==> config.mk <==
export PLATFORM = ihp-sg13g2
export DESIGN_NAME = fetch_stage
export DESIGN_NICKNAME = d
export VERILOG_FILES = /design/src/rtl/mips_pkg.sv /design/src/rtl/ifid_reg.sv /design/src/rtl/fetch_stage.sv
export SDC_FILE = /design/constraint.sdc
export NUM_CORES = 1
export LEC_CHECK = 0
export ABC_AREA = 1
export BUFFER_PORTS_ARGS = -buffer_cell sg13g2_buf_2
export CAP_MARGIN = 20
export CORE_MARGIN = 18
export CORE_UTILIZATION = 57
export DETAILED_ROUTE_END_ITERATION = 10
export GPL_TIMING_DRIVEN = 0
export PLACE_DENSITY = 0.87
export SYNTH_ARGS = -nofsm -noshare
export SYNTH_HDL_FRONTEND = slang
export SYNTH_HIERARCHICAL = 1
export SYNTH_SLANG_ARGS = --single-unit
==> constraint.sdc <==
create_clock -name clk -period 3.84 [get_ports clk]
set_input_delay 0 -clock clk [delete_from_list [all_inputs] [get_ports clk]]
set_output_delay 0 -clock clk [all_outputs]
set_load 0.02 [all_outputs]
==> src/rtl/mips_pkg.sv <==
// Shared definitions for the pipelined MIPS core.
//   NOP_INSTR          - encoding placed in pipeline registers for a bubble
//   fetch_state_t      - fetch-stage FSM states
//   DEFAULT_RESET_PC   - default PC after reset
//   DEFAULT_IMEM_WORDS - default instruction memory depth in 32-bit words
package mips_pkg;

    localparam logic [31:0] NOP_INSTR          = 32'h0000_0000;
    localparam logic [31:0] DEFAULT_RESET_PC   = 32'h0000_0000;
    localparam int unsigned DEFAULT_IMEM_WORDS = 1024;

    typedef enum logic {
        RUN   = 1'b0,
        FAULT = 1'b1
    } fetch_state_t;

endpackage

==> src/rtl/ifid_reg.sv <==
// IF/ID pipeline register: instruction, pc+4 and valid bit.
//   clk, reset            - clock, asynchronous active-high reset
//   hold                  - keep current contents (stall)
//   clear                 - load a bubble (flush); wins over hold
//   instr_d, pc_plus4_d,
//   valid_d               - next contents when neither hold nor clear
//   instr, pc_plus4, valid - registered outputs
module ifid_reg
    import mips_pkg::*;
(
    input  logic        clk,
    input  logic        reset,
    input  logic        hold,
    input  logic        clear,
    input  logic [31:0] instr_d,
    input  logic [31:0] pc_plus4_d,
    input  logic        valid_d,
    output logic [31:0] instr,
    output logic [31:0] pc_plus4,
    output logic        valid
);

    always_ff @(posedge clk or posedge reset) begin
        if (reset) begin
            instr    <= NOP_INSTR;
            pc_plus4 <= 32'd0;
            valid    <= 1'b0;
        end else if (clear) begin
            instr    <= NOP_INSTR;
            pc_plus4 <= 32'd0;
            valid    <= 1'b0;
        end else if (!hold) begin
            instr    <= instr_d;
            pc_plus4 <= pc_plus4_d;
            valid    <= valid_d;
        end
    end

endmodule

==> src/rtl/fetch_stage.sv <==
// Instruction-fetch stage: PC register, next-PC selection, fetch range and
// alignment trap, IF/ID register and valid-fetch counter.
//   clk, reset       - clock, asynchronous active-high reset
//   stall            - hold PC, IF/ID and counter
//   redirect,
//   redirect_target  - taken branch/jump; flush IF/ID and fetch from target
//   imem_addr        - byte address to the combinational instruction memory
//   imem_rdata       - instruction word at imem_addr, same cycle
//   ifid_instr, ifid_pc_plus4, ifid_valid - IF/ID register outputs
//   fault, fault_addr - sticky fetch trap and offending byte address
//   fetch_count      - valid instructions latched into IF/ID, wrapping
//
// State table
//   state | meaning
//   RUN   | fetching normally; redirect > stall > advance
//   FAULT | trapped on a bad fetch address; everything frozen until reset
module fetch_stage
    import mips_pkg::*;
#(
    parameter logic [31:0] RESET_PC   = DEFAULT_RESET_PC,
    parameter int unsigned IMEM_WORDS = DEFAULT_IMEM_WORDS
) (
    input  logic        clk,
    input  logic        reset,
    input  logic        stall,
    input  logic        redirect,
    input  logic [31:0] redirect_target,
    output logic [31:0] imem_addr,
    input  logic [31:0] imem_rdata,
    output logic [31:0] ifid_instr,
    output logic [31:0] ifid_pc_plus4,
    output logic        ifid_valid,
    output logic        fault,
    output logic [31:0] fault_addr,
    output logic [31:0] fetch_count
);

    localparam logic [31:0] IMEM_BYTES = 32'(IMEM_WORDS * 4);

    fetch_state_t state, state_next;
    logic [31:0]  pc, pc_next, pc_plus4;
    logic [31:0]  fault_addr_next, count_next;
    logic         ifid_hold, ifid_clear;
    logic         target_ok, pc_in_range;

    assign pc_plus4    = pc + 32'd4;
    // An overflowed pc+4 wraps to a small value but the pc itself is then
    // already out of range, so this single compare covers the wrap case.
    assign pc_in_range = (pc < IMEM_BYTES);
    assign target_ok   = (redirect_target[1:0] == 2'b00) && (redirect_target < IMEM_BYTES);

    always_ff @(posedge clk or posedge reset) begin
        if (reset) begin
            state       <= RUN;
            pc          <= RESET_PC;
            fault_addr  <= 32'd0;
            fetch_count <= 32'd0;
        end else begin
            state       <= state_next;
            pc          <= pc_next;
            fault_addr  <= fault_addr_next;
            fetch_count <= count_next;
        end
    end

    always_comb begin
        state_next      = state;
        pc_next         = pc;
        fault_addr_next = fault_addr;
        count_next      = fetch_count;
        ifid_hold       = 1'b0;
        ifid_clear      = 1'b0;
        unique case (state)
            RUN: begin
                if (redirect) begin
                    ifid_clear = 1'b1;
                    pc_next    = redirect_target;
                    if (!target_ok) begin
                        state_next      = FAULT;
                        fault_addr_next = redirect_target;
                    end
                end else if (stall) begin
                    ifid_hold = 1'b1;
                end else if (pc_in_range) begin
                    pc_next    = pc_plus4;
                    count_next = fetch_count + 32'd1;
                end else begin
                    ifid_clear      = 1'b1;
                    state_next      = FAULT;
                    fault_addr_next = pc;
                end
            end
            FAULT: begin
                ifid_clear = 1'b1;
            end
            default: begin
                ifid_clear = 1'b1;
            end
        endcase
    end

    ifid_reg u_ifid_reg (
        .clk        (clk),
        .reset      (reset),
        .hold       (ifid_hold),
        .clear      (ifid_clear),
        .instr_d    (imem_rdata),
        .pc_plus4_d (pc_plus4),
        .valid_d    (1'b1),
        .instr      (ifid_instr),
        .pc_plus4   (ifid_pc_plus4),
        .valid      (ifid_valid)
    );

    assign imem_addr = pc;
    assign fault     = (state == FAULT);

endmodule

======== Word level (Yosys, flattened, before mapping) ========
Index checks and enable logic that the tools add are counted.
cells by class
  add/subtract/negate cells ............... 2
  shifts and indexed selects .............. 0
  divide/modulo/power cells ............... 0
  eq/ne operators ......................... 4
  $lt $le $gt $ge ......................... 2
  multiplexer cells ....................... 23
  reductions and logical operators ........ 6
  bitwise logic cells ..................... 3
  multipliers ............................. 0
operators by type and width
  cell                                                                            number
  32-bit 2-to-1 mux                                                               11
  32-bit by 13-bit less-than comparator with 1-bit output, second input constant  2
  32-bit by 1-bit adder with 32-bit output, second input constant                 1
  32-bit by 3-bit adder with 32-bit output, second input constant                 1
  1-bit 2-to-1 mux                                                                11
  4-bit AND reduction                                                             2
  2-bit inequality test, second input constant                                    3
  1-bit NOT                                                                       3
  3-bit AND reduction                                                             1
  2-bit zero test                                                                 1
  2-bit by 1-bit inequality test with 1-bit output, second input constant         1
  1-bit one-hot mux with 2 select lines                                           1
  2-bit nonzero test                                                              1
  1-bit logical AND                                                               1
word-level totals
  bits of input ports ..................... 68
  output and inout port bits .............. 162
  latch bits .............................. 0
  logic and storage cells ................. 47
  flip-flop bits (word level) ............. 162
  bits in writable memories ............... 0
  bits in read-only memories .............. 0
  memories kept ........................... 0

======== Longest topological paths before layout ========
Gate-level depths: netlist of run 1.
  word-level depth ........................ 6
  depth in mapped cells ................... 20
  mapped depth without buffers ............ 20

======== Cells and area by module ========
Netlist of run 1, hierarchy kept.
modules (own cells, without submodules)
  module       area an instance (um2)  sequential area each (um2)  instances  cells an instance
  fetch_stage  8748.8                  4751.9                      1          516
  ifid_reg     5118.4                  3184.3                      1          284

======== Worst setup path after synthesis of run 1 ========
No wires, ideal clock.
  kind .................................... reg2reg
  start point ............................. reg pc[2], in the netlist imem_addr[2]
  end point ............................... reg u_ifid_reg.pc_plus4[31]
  cell stages (with the launch flop) ...... 16
  path buffers ............................ 0
  arrival time ............................ 2.280 ns
  data required time ...................... 3.722 ns
  library setup time ...................... 0.118 ns
  clock period less this slack ............ 2.398 ns
  path slack .............................. 1.442 ns
  path through ............................ dfrbpq_1 > nand2_2 > nor3_2 > nand4_1 > nor3_2 > nand4_1 > nor3_2 > nand4_1 > nor3_2 > nand4_1 > nor3_2 > nand2_2 > nor3_2 > xnor2_1 > nand2_1 > nand2_1
between the ends
  elaborated cells on any way between the ends .. 9
  those cells by class .................... 1 x add/sub; 1 x order compare; 1 x eq/ne; 6 x mux
RTL lines
  item                                      RTL line           source
  start: declaration                        fetch_stage.sv:41  logic [31:0] pc, pc_next, pc_plus4;
  start signal: assignment                  fetch_stage.sv:60  pc <= pc_next;
  32-bit by 3-bit adder with 32-bit output  fetch_stage.sv:46  assign pc_plus4 = pc + 32'd4;
  named net pc_plus4[31]                    fetch_stage.sv:41
  32-bit 2-to-1 mux                         ifid_reg.sv:32     end else if (!hold) begin
  32-bit 2-to-1 mux                         ifid_reg.sv:28     end else if (clear) begin
  end signal: assignment                    ifid_reg.sv:34     pc_plus4 <= pc_plus4_d;
  end: declaration                          ifid_reg.sv:19     output logic [31:0] pc_plus4,
The timed path passes the listed nets, and every way through them passes these cells. The select of a mux whose other input is x is not followed.
A chain may end at the register's enable or synchronous reset.

======== Final worst setup path of run 1 ========
Same ends and word-level chain as after synthesis.

==> summary.md, run 1 <==
| Metric | Value |
|---|---|
| Crit path capture type | `register` |
| Ant. Diodes | `0` |
| Clk sinks | `approximately 160` |
| Slew Viols, Final | `0` |
| Net count after synthesis | `roughly 870` |
| Share of cells above drive strength 1 | `approximately 26%` |
| Wirelength, routed | `37.62 mm` |
| Largest net degree at the start of global routing | `17` |
| Die W | `192.0 um` |
| Worst skew pair latency | `0.38 ns` |
| Xor/xnor share of the synthesized area | `4.920%` |
| Mean Syn Cell Area | `17.33 sq um` |
| Outcome | `finished, violations left` |
| Clk pin slew, worst setup/hold paths | `approximately 0.03 ns` |
| Hold_ws | `0.08447 ns` |
| Antenna viol nets, final | `0` |
| Post-route DRC | `0` |
| Fill count | `between 800 and 900` |
| Startpoint Class | `register` |
| Max_cap viols | `0` |
| Synth Warn # | `4` |
| Tightest Hold Check Type | `input pin to register` |
| Fin Clk Skew | `about 0.018 ns` |
| Maximum clock path buffer count | `3` |
| F_max | `310.4 MHz` |
| Top cell by count, worst path | `nor3_2` |
| #FFs+latches synth | `roughly 160` |
| Crit path largest cell delay | `around 0.35 ns` |
| CP max FO | `5` |
| Pre-CTS setup slack | `~0.86 ns` |
| Gr usage total | `13.65%` |
| Arrival time worst endpoint | `3.46 ns` |
| PortBufs | `between 200 and 250` |
| Worst Reg-to-Reg Cells | `15` |
| Num ports | `230` |
| DP Wirelength | `around 27 mm` |
| Violated checks | `fanout limit` |
| Hold Vio Cnt, Final | `0` |
| DR WL Metal3 | `15.32 mm` |
| Die height | `192.0 um` |
| Slew headroom | `between 80% and 90%` |
| Routed vias | `7465` |
| Leak | `around 0.5 uW` |
| Postcts setup bufs | `0` |
| Metal2 Wirelength | `18.91 mm` |
| CP Data Required Time | `~4.1 ns` |
| Min-Delay Path Depth | `4` |
| Peak VDD IR | `around 0.0054 V` |
| Starting density of the core | `57.54%` |
| Tap cells | `0` |
| Period minus WS final | `3.221 ns` |
| Router iterations before antenna repair | `4` |
| CTS root buffer | `buf_8` |
| Final period utilization | `83.89%` |
| Vias per inst | `6.149` |
| Worst setup margin | `0.6188 ns` |
| Final core utilization | `around four fifths` |
| Commonest cells after routing, fill and taps aside | `buf_2, nand2_1, dfrbpq_1, buf_1, nand3_1` |
| Routed wire per std cell | `roughly 31 um` |
| Pwr per Cell Area | `225.1 nW/um^2` |
| Mux share of post-synthesis cell area | `3.664%` |
| DR iter-0 viols | `546` |
| Global-route wire length before repair | `56.00 mm` |
| Least-Margin Pin Slew | `0.4611 ns` |
| Slowest stage cell, crit path | `nand4_1` |
| Area grow syn2layout | `37.22%` |
| Rows | `41` |
| # setup viols final | `0` |
| Nets | `1282` |
| RSZ-0062 raised after global routing | `no` |
| Simple-gate share of the synthesized area | `22.82%` |
| Metal4 WL | `3.328 mm` |
| Largest family of logic cells by synthesized area | `simple AND/OR/NAND/NOR gates` |
| Cts bufs inserted | `49` |
| Commonest non-fill, non-tap cell in the layout | `buf_2` |
| Distinct cells, synth | `27` |
| Syn Std Cell Area | `13870 sq um` |
| Die area | `around 37000 sq um` |
| Grt total ovfl | `0` |
| Sequential-to-total area share from yosys stat | `between 50 and 60%` |
| Setup TNS | `0 ns` |
| Max-fanout violation count | `1` |
| Antenna violations before repair | `0` |
| Core Area | `24100 sq um` |
| CP Class | `register to register` |
| Post-synthesis compound-gate area fraction | `5.363%` |
| Cell breakdown of the critical path | `nand2_2 -> nor3_2 -> nand4_1 -> nor3_2 -> nand4_1 -> nor3_2 -> nand4_1 -> nor3_2 -> nand4_1 -> nor3_2 -> nand2_2 -> nor3_2 -> xnor2_1 -> nand2_1 -> nand2_1` |
| H-tree level count | `5` |
| RePlAce Congestion | `~0.54` |
| Mapped Cells | `800` |
| Vias in the first global route | `7471` |
| CTS tree | `done` |
[metrics by stage]
stage,instances,area (sq um),power [uW]
detailed placement,1097,16440,2452
floorplan,800,13870,2381
global route,1214,19030,4380
CTS,1214,19030,4276
global placement,1028,15940,2449
finish,1214,19030,4284
[layout make-up]
class / instances / area (sq um) / area share (%)
clock buffer: 49 / 1504 / 7.904
clock inverter: 2 / 10.89 / 0.05721
inverter: 52 / 293.9 / 1.545
tie: 1 / 7.258 / 0.03814
timing repair buffer: 363 / 3647 / 19.16
multi-input combinational: 543 / 5098 / 26.79
sequential: 162 / 7936 / 41.70
buffer: 42 / 531.6 / 2.794
[sequential cells by signal, summed over array words and instances, names as in the netlist]
name,cells
fetch_count,32
imem_addr,32
fault,1
u_ifid_reg/instr,32
u_ifid_reg/valid,1
fault_addr,32
u_ifid_reg/pc_plus4,32
[cell usage after synthesis]
cell type | number | share of area [%]
nand2_1 | 198 | 10
dfrbpq_1 | 162 | 57
nand3_1 | 77 | 5.0
nor2_1 | 52 | 2.7
inv_1 | 48 | 1.9
a21oi_1 | 39 | 2.6
o21ai_1 | 37 | 2.4
xnor2_1 | 34 | 3.6
mux2_1 | 28 | 3.7
buf_1 | 21 | 1.1
nor2b_1 | 16 | 1.0
buf_8 | 13 | 2.2
xor2_1 | 13 | 1.4
nand4_1 | 10 | 0.79
buf_2 | 8 | 0.52
nor4_1 | 8 | 0.63
nor3_2 | 7 | 0.82
a22oi_1 | 5 | 0.39
nor3_1 | 5 | 0.33
and3_1 | 4 | 0.37
nand2_2 | 4 | 0.31
and2_1 | 3 | 0.20
inv_2 | 3 | 0.16
nand2b_1 | 2 | 0.13
inv_4 | 1 | 0.079
nor2_2 | 1 | 0.079
tiehi | 1 | 0.052
[final timing paths]
path,from,end,slack (ns)
worst min-delay path,redirect,fault_addr[29],0.08
max in group asynchronous,reset,fetch_count[16],3.06
worst max register to register,imem_addr[2],u_ifid_reg/pc_plus4[31],0.62
min in group asynchronous,reset,imem_addr[4],0.18
worst max-delay path,imem_addr[2],u_ifid_reg/pc_plus4[31],0.62
worst min register to register,fetch_count[7],fetch_count[7],0.28
[repair_timing]
| action | CTS | global route |
|---|---|---|
| endpoints found under the hold margin | 97 | 0 |
| gates resized for setup | 0 | 0 |
| hold buffers | 66 | 0 |
[critical path, delay by kind of cell (launching register included)]
kind / cells / cell delay, ns
XOR/XNOR: 1 / 0.13
flip-flops: 1 / 0.25
AND/OR/NAND/NOR: 14 / 2.72
[per-layer routing]
| layer | global-route usage (%) | vias to the layer above | part of all wire (%) |
|---|---|---|---|
| Metal1 | - | 3586 | - |
| Metal3 | 19.47 | 382 | 41 |
| Metal4 | 2.224 | 8 | 8.8 |
| Metal2 | 34.91 | 3489 | 50 |
| Metal5 | 0 | - | 0.17 |
[logic make-up after synthesis]
group           after synthesis
flops                       162
other cells                   1
mux                          28
buf+inv                      94
simple gates                387
compound gates               81
xor+xnor                     47
[where the power goes]
part / total (uW) / switching, uW / internal, uW
Clock: 1800 / 567 / 1240
Sequential: 2290 / 10.1 / 2280
Combinational: 186 / 94.3 / 91.4
Total: 4280 / 672 / 3610
No activity file was read; power rests on OpenSTA's default activity.
==> run 2, diff against run 1 <==
- ABC_AREA: 1 -> 0
- CORE_UTILIZATION: 57 -> 49
- PLACE_DENSITY: 0.87 -> 0.78
- clock period: 3.84 -> 2.9 ns (I/O delays scaled with it)
==> run 2 against run 1 <==
Wire length about the same. Largest power group unchanged. Clock power up 33%. Setup slack better by 0.39 ns. Non-clock buffer count up 22. Total power up 39%. The run still ends with fanout limit unresolved. Final area up 5.8%.
==> summary.md, run 2 <==
| Metric | Value |
|---|---|
| Area grow syn2layout | `34.38% (was 37.22%)` |
| Mapped Cells | `810 (was 800)` |
| Worst Reg-to-Reg Cells | `11 (was 15)` |
| Final core utilization | `66.44% (was 78.95%)` |
| Register share of total power | `52.8% (was 53.6%)` |
| Max_cap viols | `0 (unchanged)` |
| Die W | `210.8 um (was 192.0 um)` |
| Mux share of post-synthesis cell area | `6.056% (was 3.664%)` |
| Ant. Diodes | `0 (unchanged)` |
| Routed vias | `7295 (was 7465)` |
| DP Wirelength | `28.29 mm (was 27.04 mm)` |
| Clk sinks | `162 (unchanged)` |
| Rows | `46 (was 41)` |
| Outcome | `finished, violations left (unchanged)` |
| Area leader, netlist | `dfrbpq_1 (unchanged)` |
| Mean Syn Cell Area | `18.49 sq um (was 17.33 sq um)` |
| RSZ-0062 raised after global routing | `no (unchanged)` |
| Largest net degree at the start of global routing | `17 (unchanged)` |
| Post-synthesis compound-gate area fraction | `9.350% (was 5.363%)` |
| Wirelength, routed | `37.64 mm (was 37.62 mm)` |
| Distinct cells, synth | `34 (was 27)` |
| # setup viols final | `0 (unchanged)` |
| CP Data Required Time | `3.13 ns (was 4.08 ns)` |
| Grt total ovfl | `0 (unchanged)` |
| Antenna viol nets, final | `0 (unchanged)` |
| Routed wire per std cell | `30.82 um (was 30.99 um)` |
| Least-Margin Pin Slew | `0.5244 ns (was 0.4611 ns)` |
| Post-route DRC | `0 (unchanged)` |
| Violated checks | `fanout limit (unchanged)` |
| Pwr per Cell Area | `296.7 nW/um^2 (was 225.1 nW/um^2)` |
| CTS tree | `done (unchanged)` |
| CTS root buffer | `buf_8 (unchanged)` |
| Share of cells above drive strength 1 | `29.57% (was 25.86%)` |
| Crit path capture type | `register (unchanged)` |
| Vias in the first global route | `7618 (was 7471)` |
| Slew headroom | `79.08% (was 81.61%)` |
| Peak VDD IR | `0.007207 V (was 0.005431 V)` |
| Syn Std Cell Area | `14980 sq um (was 13870 sq um)` |
| Net count after synthesis | `878 (was 868)` |
| Cts bufs inserted | `49 (unchanged)` |
| Sequential-to-total area share from yosys stat | `52.98% (was 57.23%)` |
| Synth Warn # | `4 (unchanged)` |
| Synth Flop Type | `dfrbpq_1 (unchanged)` |
| Nets | `1289 (was 1282)` |
| Most common cell in the synthesized netlist | `dfrbpq_1 (was nand2_1)` |
| CP max FO | `8 (was 5)` |
| Logic pwr share | `7.2% (was 4.3%)` |
| Switching share of power | `17.03% (was 15.68%)` |
| Final period utilization | `65.22% (was 83.89%)` |
| Starting density of the core | `49.44% (was 57.54%)` |
| Pint | `4955 uW (was 3612 uW)` |
| Max-fanout violation count | `1 (unchanged)` |
| Commonest cells in the netlist | `dfrbpq_1, nand2_1, nand2b_1 (was nand2_1, dfrbpq_1, nand3_1)` |
| #FFs+latches synth | `162 (unchanged)` |
| Clk pwr share | `39.9% (was 42.1%)` |
| Gr usage total | `11.16% (was 13.65%)` |
| F_max | `528.7 MHz (was 310.4 MHz)` |
| Arrival time worst endpoint | `2.13 ns (was 3.46 ns)` |
| Commonest cells after routing, fill and taps aside | `buf_2, dfrbpq_1, nand2_1, buf_1, nand2b_1 (was buf_2, nand2_1, dfrbpq_1, buf_1, nand3_1)` |
| Tap cells | `0 (unchanged)` |
| DR iter-0 viols | `450 (was 546)` |
| Synth top area share | `52.98% (was 57.23%)` |
| NetSw | `1017 uW (was 671.7 uW)` |
| Global-route wire length before repair | `55.72 mm (was 56.00 mm)` |
| Die area | `44460 sq um (was 36850 sq um)` |
| Period minus WS final | `1.891 ns (was 3.221 ns)` |
| Num ports | `230 (unchanged)` |
| Vias per inst | `5.975 (was 6.149)` |
| Worst skew pair latency | `0.37 ns (was 0.38 ns)` |
| Antenna violations before repair | `0 (unchanged)` |
| Setup TNS | `0 ns (unchanged)` |
| Simple-gate share of the synthesized area | `18.34% (was 22.82%)` |
| Tightest Hold Check Type | `input pin to asynchronous set/reset pin (was input pin to register)` |
| PortBufs | `228 (unchanged)` |
| Leak | `0.8067 uW (was 0.5017 uW)` |
| Largest family of logic cells by synthesized area | `simple AND/OR/NAND/NOR gates (unchanged)` |
| Core Area | `30300 sq um (was 24100 sq um)` |
| Slew Viols, Final | `0 (unchanged)` |
| Maximum clock path buffer count | `3 (unchanged)` |
| Router iterations before antenna repair | `4 (unchanged)` |
| Xor/xnor share of the synthesized area | `5.911% (was 4.920%)` |
| CP Class | `register to register (unchanged)` |
| Clk pin slew, worst setup/hold paths | `0.03 ns (about the same)` |
| RePlAce Congestion | `0.5688 (was 0.5381)` |
| Largest cells by area after synthesis | `dfrbpq_1, nand2_1, mux2_1 (was dfrbpq_1, nand2_1, nand3_1)` |
| H-tree level count | `5 (unchanged)` |
| Hold Vio Cnt, Final | `0 (unchanged)` |
| Startpoint Class | `register (unchanged)` |
| Die height | `210.8 um (was 192.0 um)` |
| Commonest non-fill, non-tap cell in the layout | `buf_2 (unchanged)` |
| Fin Clk Skew | `0.007230 ns (was 0.01844 ns)` |
## run 2: cell types whose count changed in the layout (fill, tap and decap cells not counted), moves of 22 or more
| cell | before | now |
|---|---|---|
| nand2b_1 | 2 | 69 |
| nor2_1 | 52 | 16 |
| nand2_1 | 198 | 126 |
| nand3_1 | 77 | 21 |
| mux2_1 | 28 | 50 |
| a21oi_2 | 0 | 35 |
## run 2: area by class of cell
class                      count  area (sq um)
fill                        1420         10170
buffer                        67         936.2
inverter                      29         159.7
multi-input combinational    551          5940
tie                            1         7.258
sequential                   162          7936
timing repair buffer         360          3634
clock inverter                 2         10.89
clock buffer                  49          1504
## run 2: timing repair
action	in CTS	in global routing
gates resized for setup	0	0
hold buffers	67	0
hold endpoints to repair	97	0
setup buffers	0	0
## run 2: per-stage QoR
step	std cells	worst slack [ns]	power (uW)	hold slack, ns	cell area [sq um]
final	1221	1.009	5972	0.1592	20130
after global routing	1221	0.8414	6119	0.1628	20130
after CTS	1221	1.044	5980	0.1693	20130
after detailed placement	1103	1.052	3549	0.1824	17520
after global placement	1038	0.3441	3544	0.1837	17050
after floorplan	810	1.021	3388	0.1122	14980
## run 2: power groups by stage
stage / clock (uW) / combinational [uW] / sequential, uW
after floorplan: 0 / 165 / 3220
after global placement: 0 / 354 / 3190
after detailed placement: 0 / 369 / 3180
after CTS: 2390 / 431 / 3160
after global routing: 2490 / 465 / 3160
final: 2390 / 432 / 3160
## run 2: critical path, stage by stage (launching register included)
cell	delay, ns
dfrbpq_1	0.17
buf_2	0.11
nor4_1	0.23
nand3_1	0.17
buf_4	0.14
o21ai_1	0.14
nand2_1	0.12
buf_4	0.11
buf_1	0.14
buf_2	0.13
buf_1	0.20
a21oi_2	0.10
## run 2: layer usage
layer	track usage (%)	vias up	routed length, um
Metal5	0	-	11
Metal4	1.008	4	2002
Metal3	17.70	244	16720
Metal2	27.11	3387	18900
Metal1	-	3660	-
## run 2: path summary, 6_finish.rpt
kind                                 startpoint                    to  slack (ns)
worst max register to register    imem_addr[26]  u_ifid_reg/instr[13]        1.01
worst min-delay path                      reset        fault_addr[18]        0.16
worst min register to register  fetch_count[31]       fetch_count[31]        0.28
max in group asynchronous                 reset  u_ifid_reg/instr[20]        2.07
worst max-delay path              imem_addr[26]  u_ifid_reg/instr[13]        1.01
min in group clk                 imem_rdata[29]  u_ifid_reg/instr[29]        0.19
## run 2: logic make-up (layout without fill, tap and decap cells)
family | Yosys count | after routing
xor+xnor | 61 | 61
mux | 50 | 50
buf+inv | 96 | 507
compound gates | 131 | 131
flops | 162 | 162
other cells | 1 | 1
simple gates | 309 | 309
==> run 3, diff against run 2 <==
- clock period: 2.9 -> 1.7 ns (I/O delays scaled with it)
==> run 3 against run 2 <==
The run still ends with fanout limit unresolved. Utilization increased by 0.53 points. Sequential cell count unchanged. Total power grew 71%. Clock-buffer cell count did not move. Die area unchanged. Wire length rose by 1.8%. Setup slack lost 0.96 ns. Critical path type unchanged.
==> summary.md, run 3 (same netlist as run 2, synthesis figures left out) <==
| Metric | Value |
|---|---|
| Startpoint Class | `register (unchanged)` |
| Hold Vio Cnt, Final | `0 (unchanged)` |
| CTS tree | `done (unchanged)` |
| Max_cap viols | `0 (unchanged)` |
| Die W | `210.8 um (unchanged)` |
| Least-Margin Pin Slew | `0.3219 ns (was 0.5244 ns)` |
| Clk pin slew, worst setup/hold paths | `0.03 ns (about the same)` |
| Violated checks | `fanout limit (unchanged)` |
| Clk pwr share | `39.9% (about the same)` |
| DR iter-0 viols | `546 (was 450)` |
| Routed wire per std cell | `31.14 um (was 30.82 um)` |
| Fill count | `1374 (was 1420)` |
| Setup TNS | `0 ns (unchanged)` |
| DP Wirelength | `28.32 mm (was 28.29 mm)` |
| Commonest cells after routing, fill and taps aside | `buf_2, dfrbpq_1, nand2_1, buf_1, nand2b_1 (unchanged)` |
| Largest net degree at the start of global routing | `17 (unchanged)` |
| Pint | `8459 uW (was 4955 uW)` |
| NetSw | `1738 uW (was 1017 uW)` |
| Post-route DRC | `0 (unchanged)` |
| Register share of total power | `52.8% (about the same)` |
| Grt total ovfl | `0 (unchanged)` |
| Tightest Hold Check Type | `input pin to asynchronous set/reset pin (unchanged)` |
| Commonest non-fill, non-tap cell in the layout | `buf_2 (unchanged)` |
| Tap cells | `0 (unchanged)` |
| Wirelength, routed | `38.31 mm (was 37.64 mm)` |
| Peak VDD IR | `0.01297 V (was 0.007207 V)` |
| Hold_ws | `0.1461 ns (was 0.1592 ns)` |
| RePlAce Congestion | `0.5653 (was 0.5688)` |
| Cts bufs inserted | `49 (unchanged)` |
| Period minus WS final | `1.650 ns (was 1.891 ns)` |
| Core Area | `30300 sq um (unchanged)` |
| Clk sinks | `162 (unchanged)` |
| Area grow syn2layout | `35.45% (was 34.38%)` |
| Gr usage total | `11.20% (was 11.16%)` |
| Leak | `0.8106 uW (was 0.8067 uW)` |
| Share of cells above drive strength 1 | `31.14% (was 29.57%)` |
| Num ports | `230 (unchanged)` |
| Crit path capture type | `register (unchanged)` |
| Outcome | `finished, violations left (unchanged)` |
| CP Data Required Time | `1.95 ns (was 3.13 ns)` |
| CP max FO | `8 (unchanged)` |
| Antenna violations before repair | `0 (unchanged)` |
| Vias in the first global route | `7526 (was 7618)` |
| Nets | `1298 (was 1289)` |
| Die area | `44460 sq um (unchanged)` |
| CTS root buffer | `buf_8 (unchanged)` |
| Final core utilization | `66.97% (was 66.44%)` |
| # setup viols final | `0 (unchanged)` |
| Routed vias | `7446 (was 7295)` |
| Antenna viol nets, final | `0 (unchanged)` |
| F_max | `606.0 MHz (was 528.7 MHz)` |
| Arrival time worst endpoint | `1.90 ns (was 2.13 ns)` |
| CP Class | `register to register (unchanged)` |
| Max-fanout violation count | `1 (unchanged)` |
| Global-route wire length before repair | `55.81 mm (was 55.72 mm)` |
| Logic pwr share | `7.3% (was 7.2%)` |
| Register area | `7940 sq um (was 7936 sq um)` |
| H-tree level count | `5 (unchanged)` |
| Slew Viols, Final | `0 (unchanged)` |
| Vias per inst | `6.054 (was 5.975)` |
| Slew headroom | `87.16% (was 79.08%)` |
| Router iterations before antenna repair | `5 (was 4)` |
| Starting density of the core | `49.44% (unchanged)` |
| Die height | `210.8 um (unchanged)` |
| Ant. Diodes | `0 (unchanged)` |
| Worst skew pair latency | `0.37 ns (about the same)` |
| Area of the multi-input gates | `5977 sq um (was 5940 sq um)` |
| Pwr per Cell Area | `502.6 nW/um^2 (was 296.7 nW/um^2)` |
| RSZ-0062 raised after global routing | `no (unchanged)` |
| Rows | `46 (unchanged)` |
| Final period utilization | `97.06% (was 65.22%)` |
| Switching share of power | `17.05% (was 17.03%)` |
| Fin Clk Skew | `0.009021 ns (was 0.007230 ns)` |
| Maximum clock path buffer count | `3 (unchanged)` |
| PortBufs | `228 (unchanged)` |
## run 3: cell types whose count changed in the layout (fill, tap and decap cells not counted), sizes merged
cell         delta
buf            +10
dlygate4sd3     -1
## run 3: cell type report
cell class	count	share of cell area [%]
clock inverters	2	0.05365
multi-input cells	551	29.46
clock buffers	49	7.413
tie cells	1	0.03577
inverters	29	0.7959
flip-flops and latches	162	39.13
plain buffers	67	4.614
repair buffers	369	18.50
## run 3: metrics by stage
stage | total power [uW] | std cells | setup WS (ns) | cell area [sq um]
after global routing | 10450 | 1230 | 0.0007412 | 20290
after CTS | 10200 | 1228 | 0.01404 | 20230
after floorplan | 5771 | 810 | 0.1551 | 14980
after global placement | 6034 | 1038 | -0.1262 | 17050
after detailed placement | 6054 | 1104 | -0.1560 | 17530
final | 10200 | 1230 | 0.04996 | 20290
## run 3: final timing paths
check / from / endpoint / slack (ns) / cells after the start
worst min-delay path: reset / fault_addr[20] / 0.15 / 4
worst max-delay path: imem_addr[12] / fetch_count[24] / 0.05 / 9
worst min register to register: fetch_count[31] / fetch_count[31] / 0.28 / 1
worst max register to register: imem_addr[12] / fetch_count[24] / 0.05 / 9
min in group clk: imem_rdata[28] / u_ifid_reg/instr[28] / 0.19 / 4
max in group asynchronous: reset / fetch_count[3] / 0.99 / 6
## run 3: layer usage
layer / global-route usage, % / wire length [um]
Metal2: 28.16 / 19670
Metal4: 0.5888 / 1927
Metal5: 0 / 34
Metal3: 17.35 / 16670
## run 3: critical path, cell delays in order, from the launching register on
cell,delay [ns]
dfrbpq_1,0.19
buf_8,0.09
nor4_2,0.20
nand4_1,0.24
buf_4,0.15
nor3_2,0.14
buf_8,0.12
buf_1,0.17
nand3_1,0.12
xnor2_1,0.11
## run 3: power by group through the flow
stage / logic (uW) / clock network, uW / registers, uW
final: 746 / 4070 / 5390
after global routing: 797 / 4260 / 5390
after CTS: 736 / 4080 / 5380
after detailed placement: 631 / 0 / 5420
after global placement: 604 / 0 / 5430
after floorplan: 281 / 0 / 5490
## run 3: what timing repair did
| action | in CTS | in global routing |
|---|---|---|
| gates resized for setup | 9 | 13 |
| gates cloned | 0 | 0 |
| setup buffers | 7 | 2 |
| setup endpoints to repair | 84 | 82 |
| pin swaps | 4 | 6 |
| hold endpoints to repair | 97 | 0 |
| hold buffers | 66 | 0 |
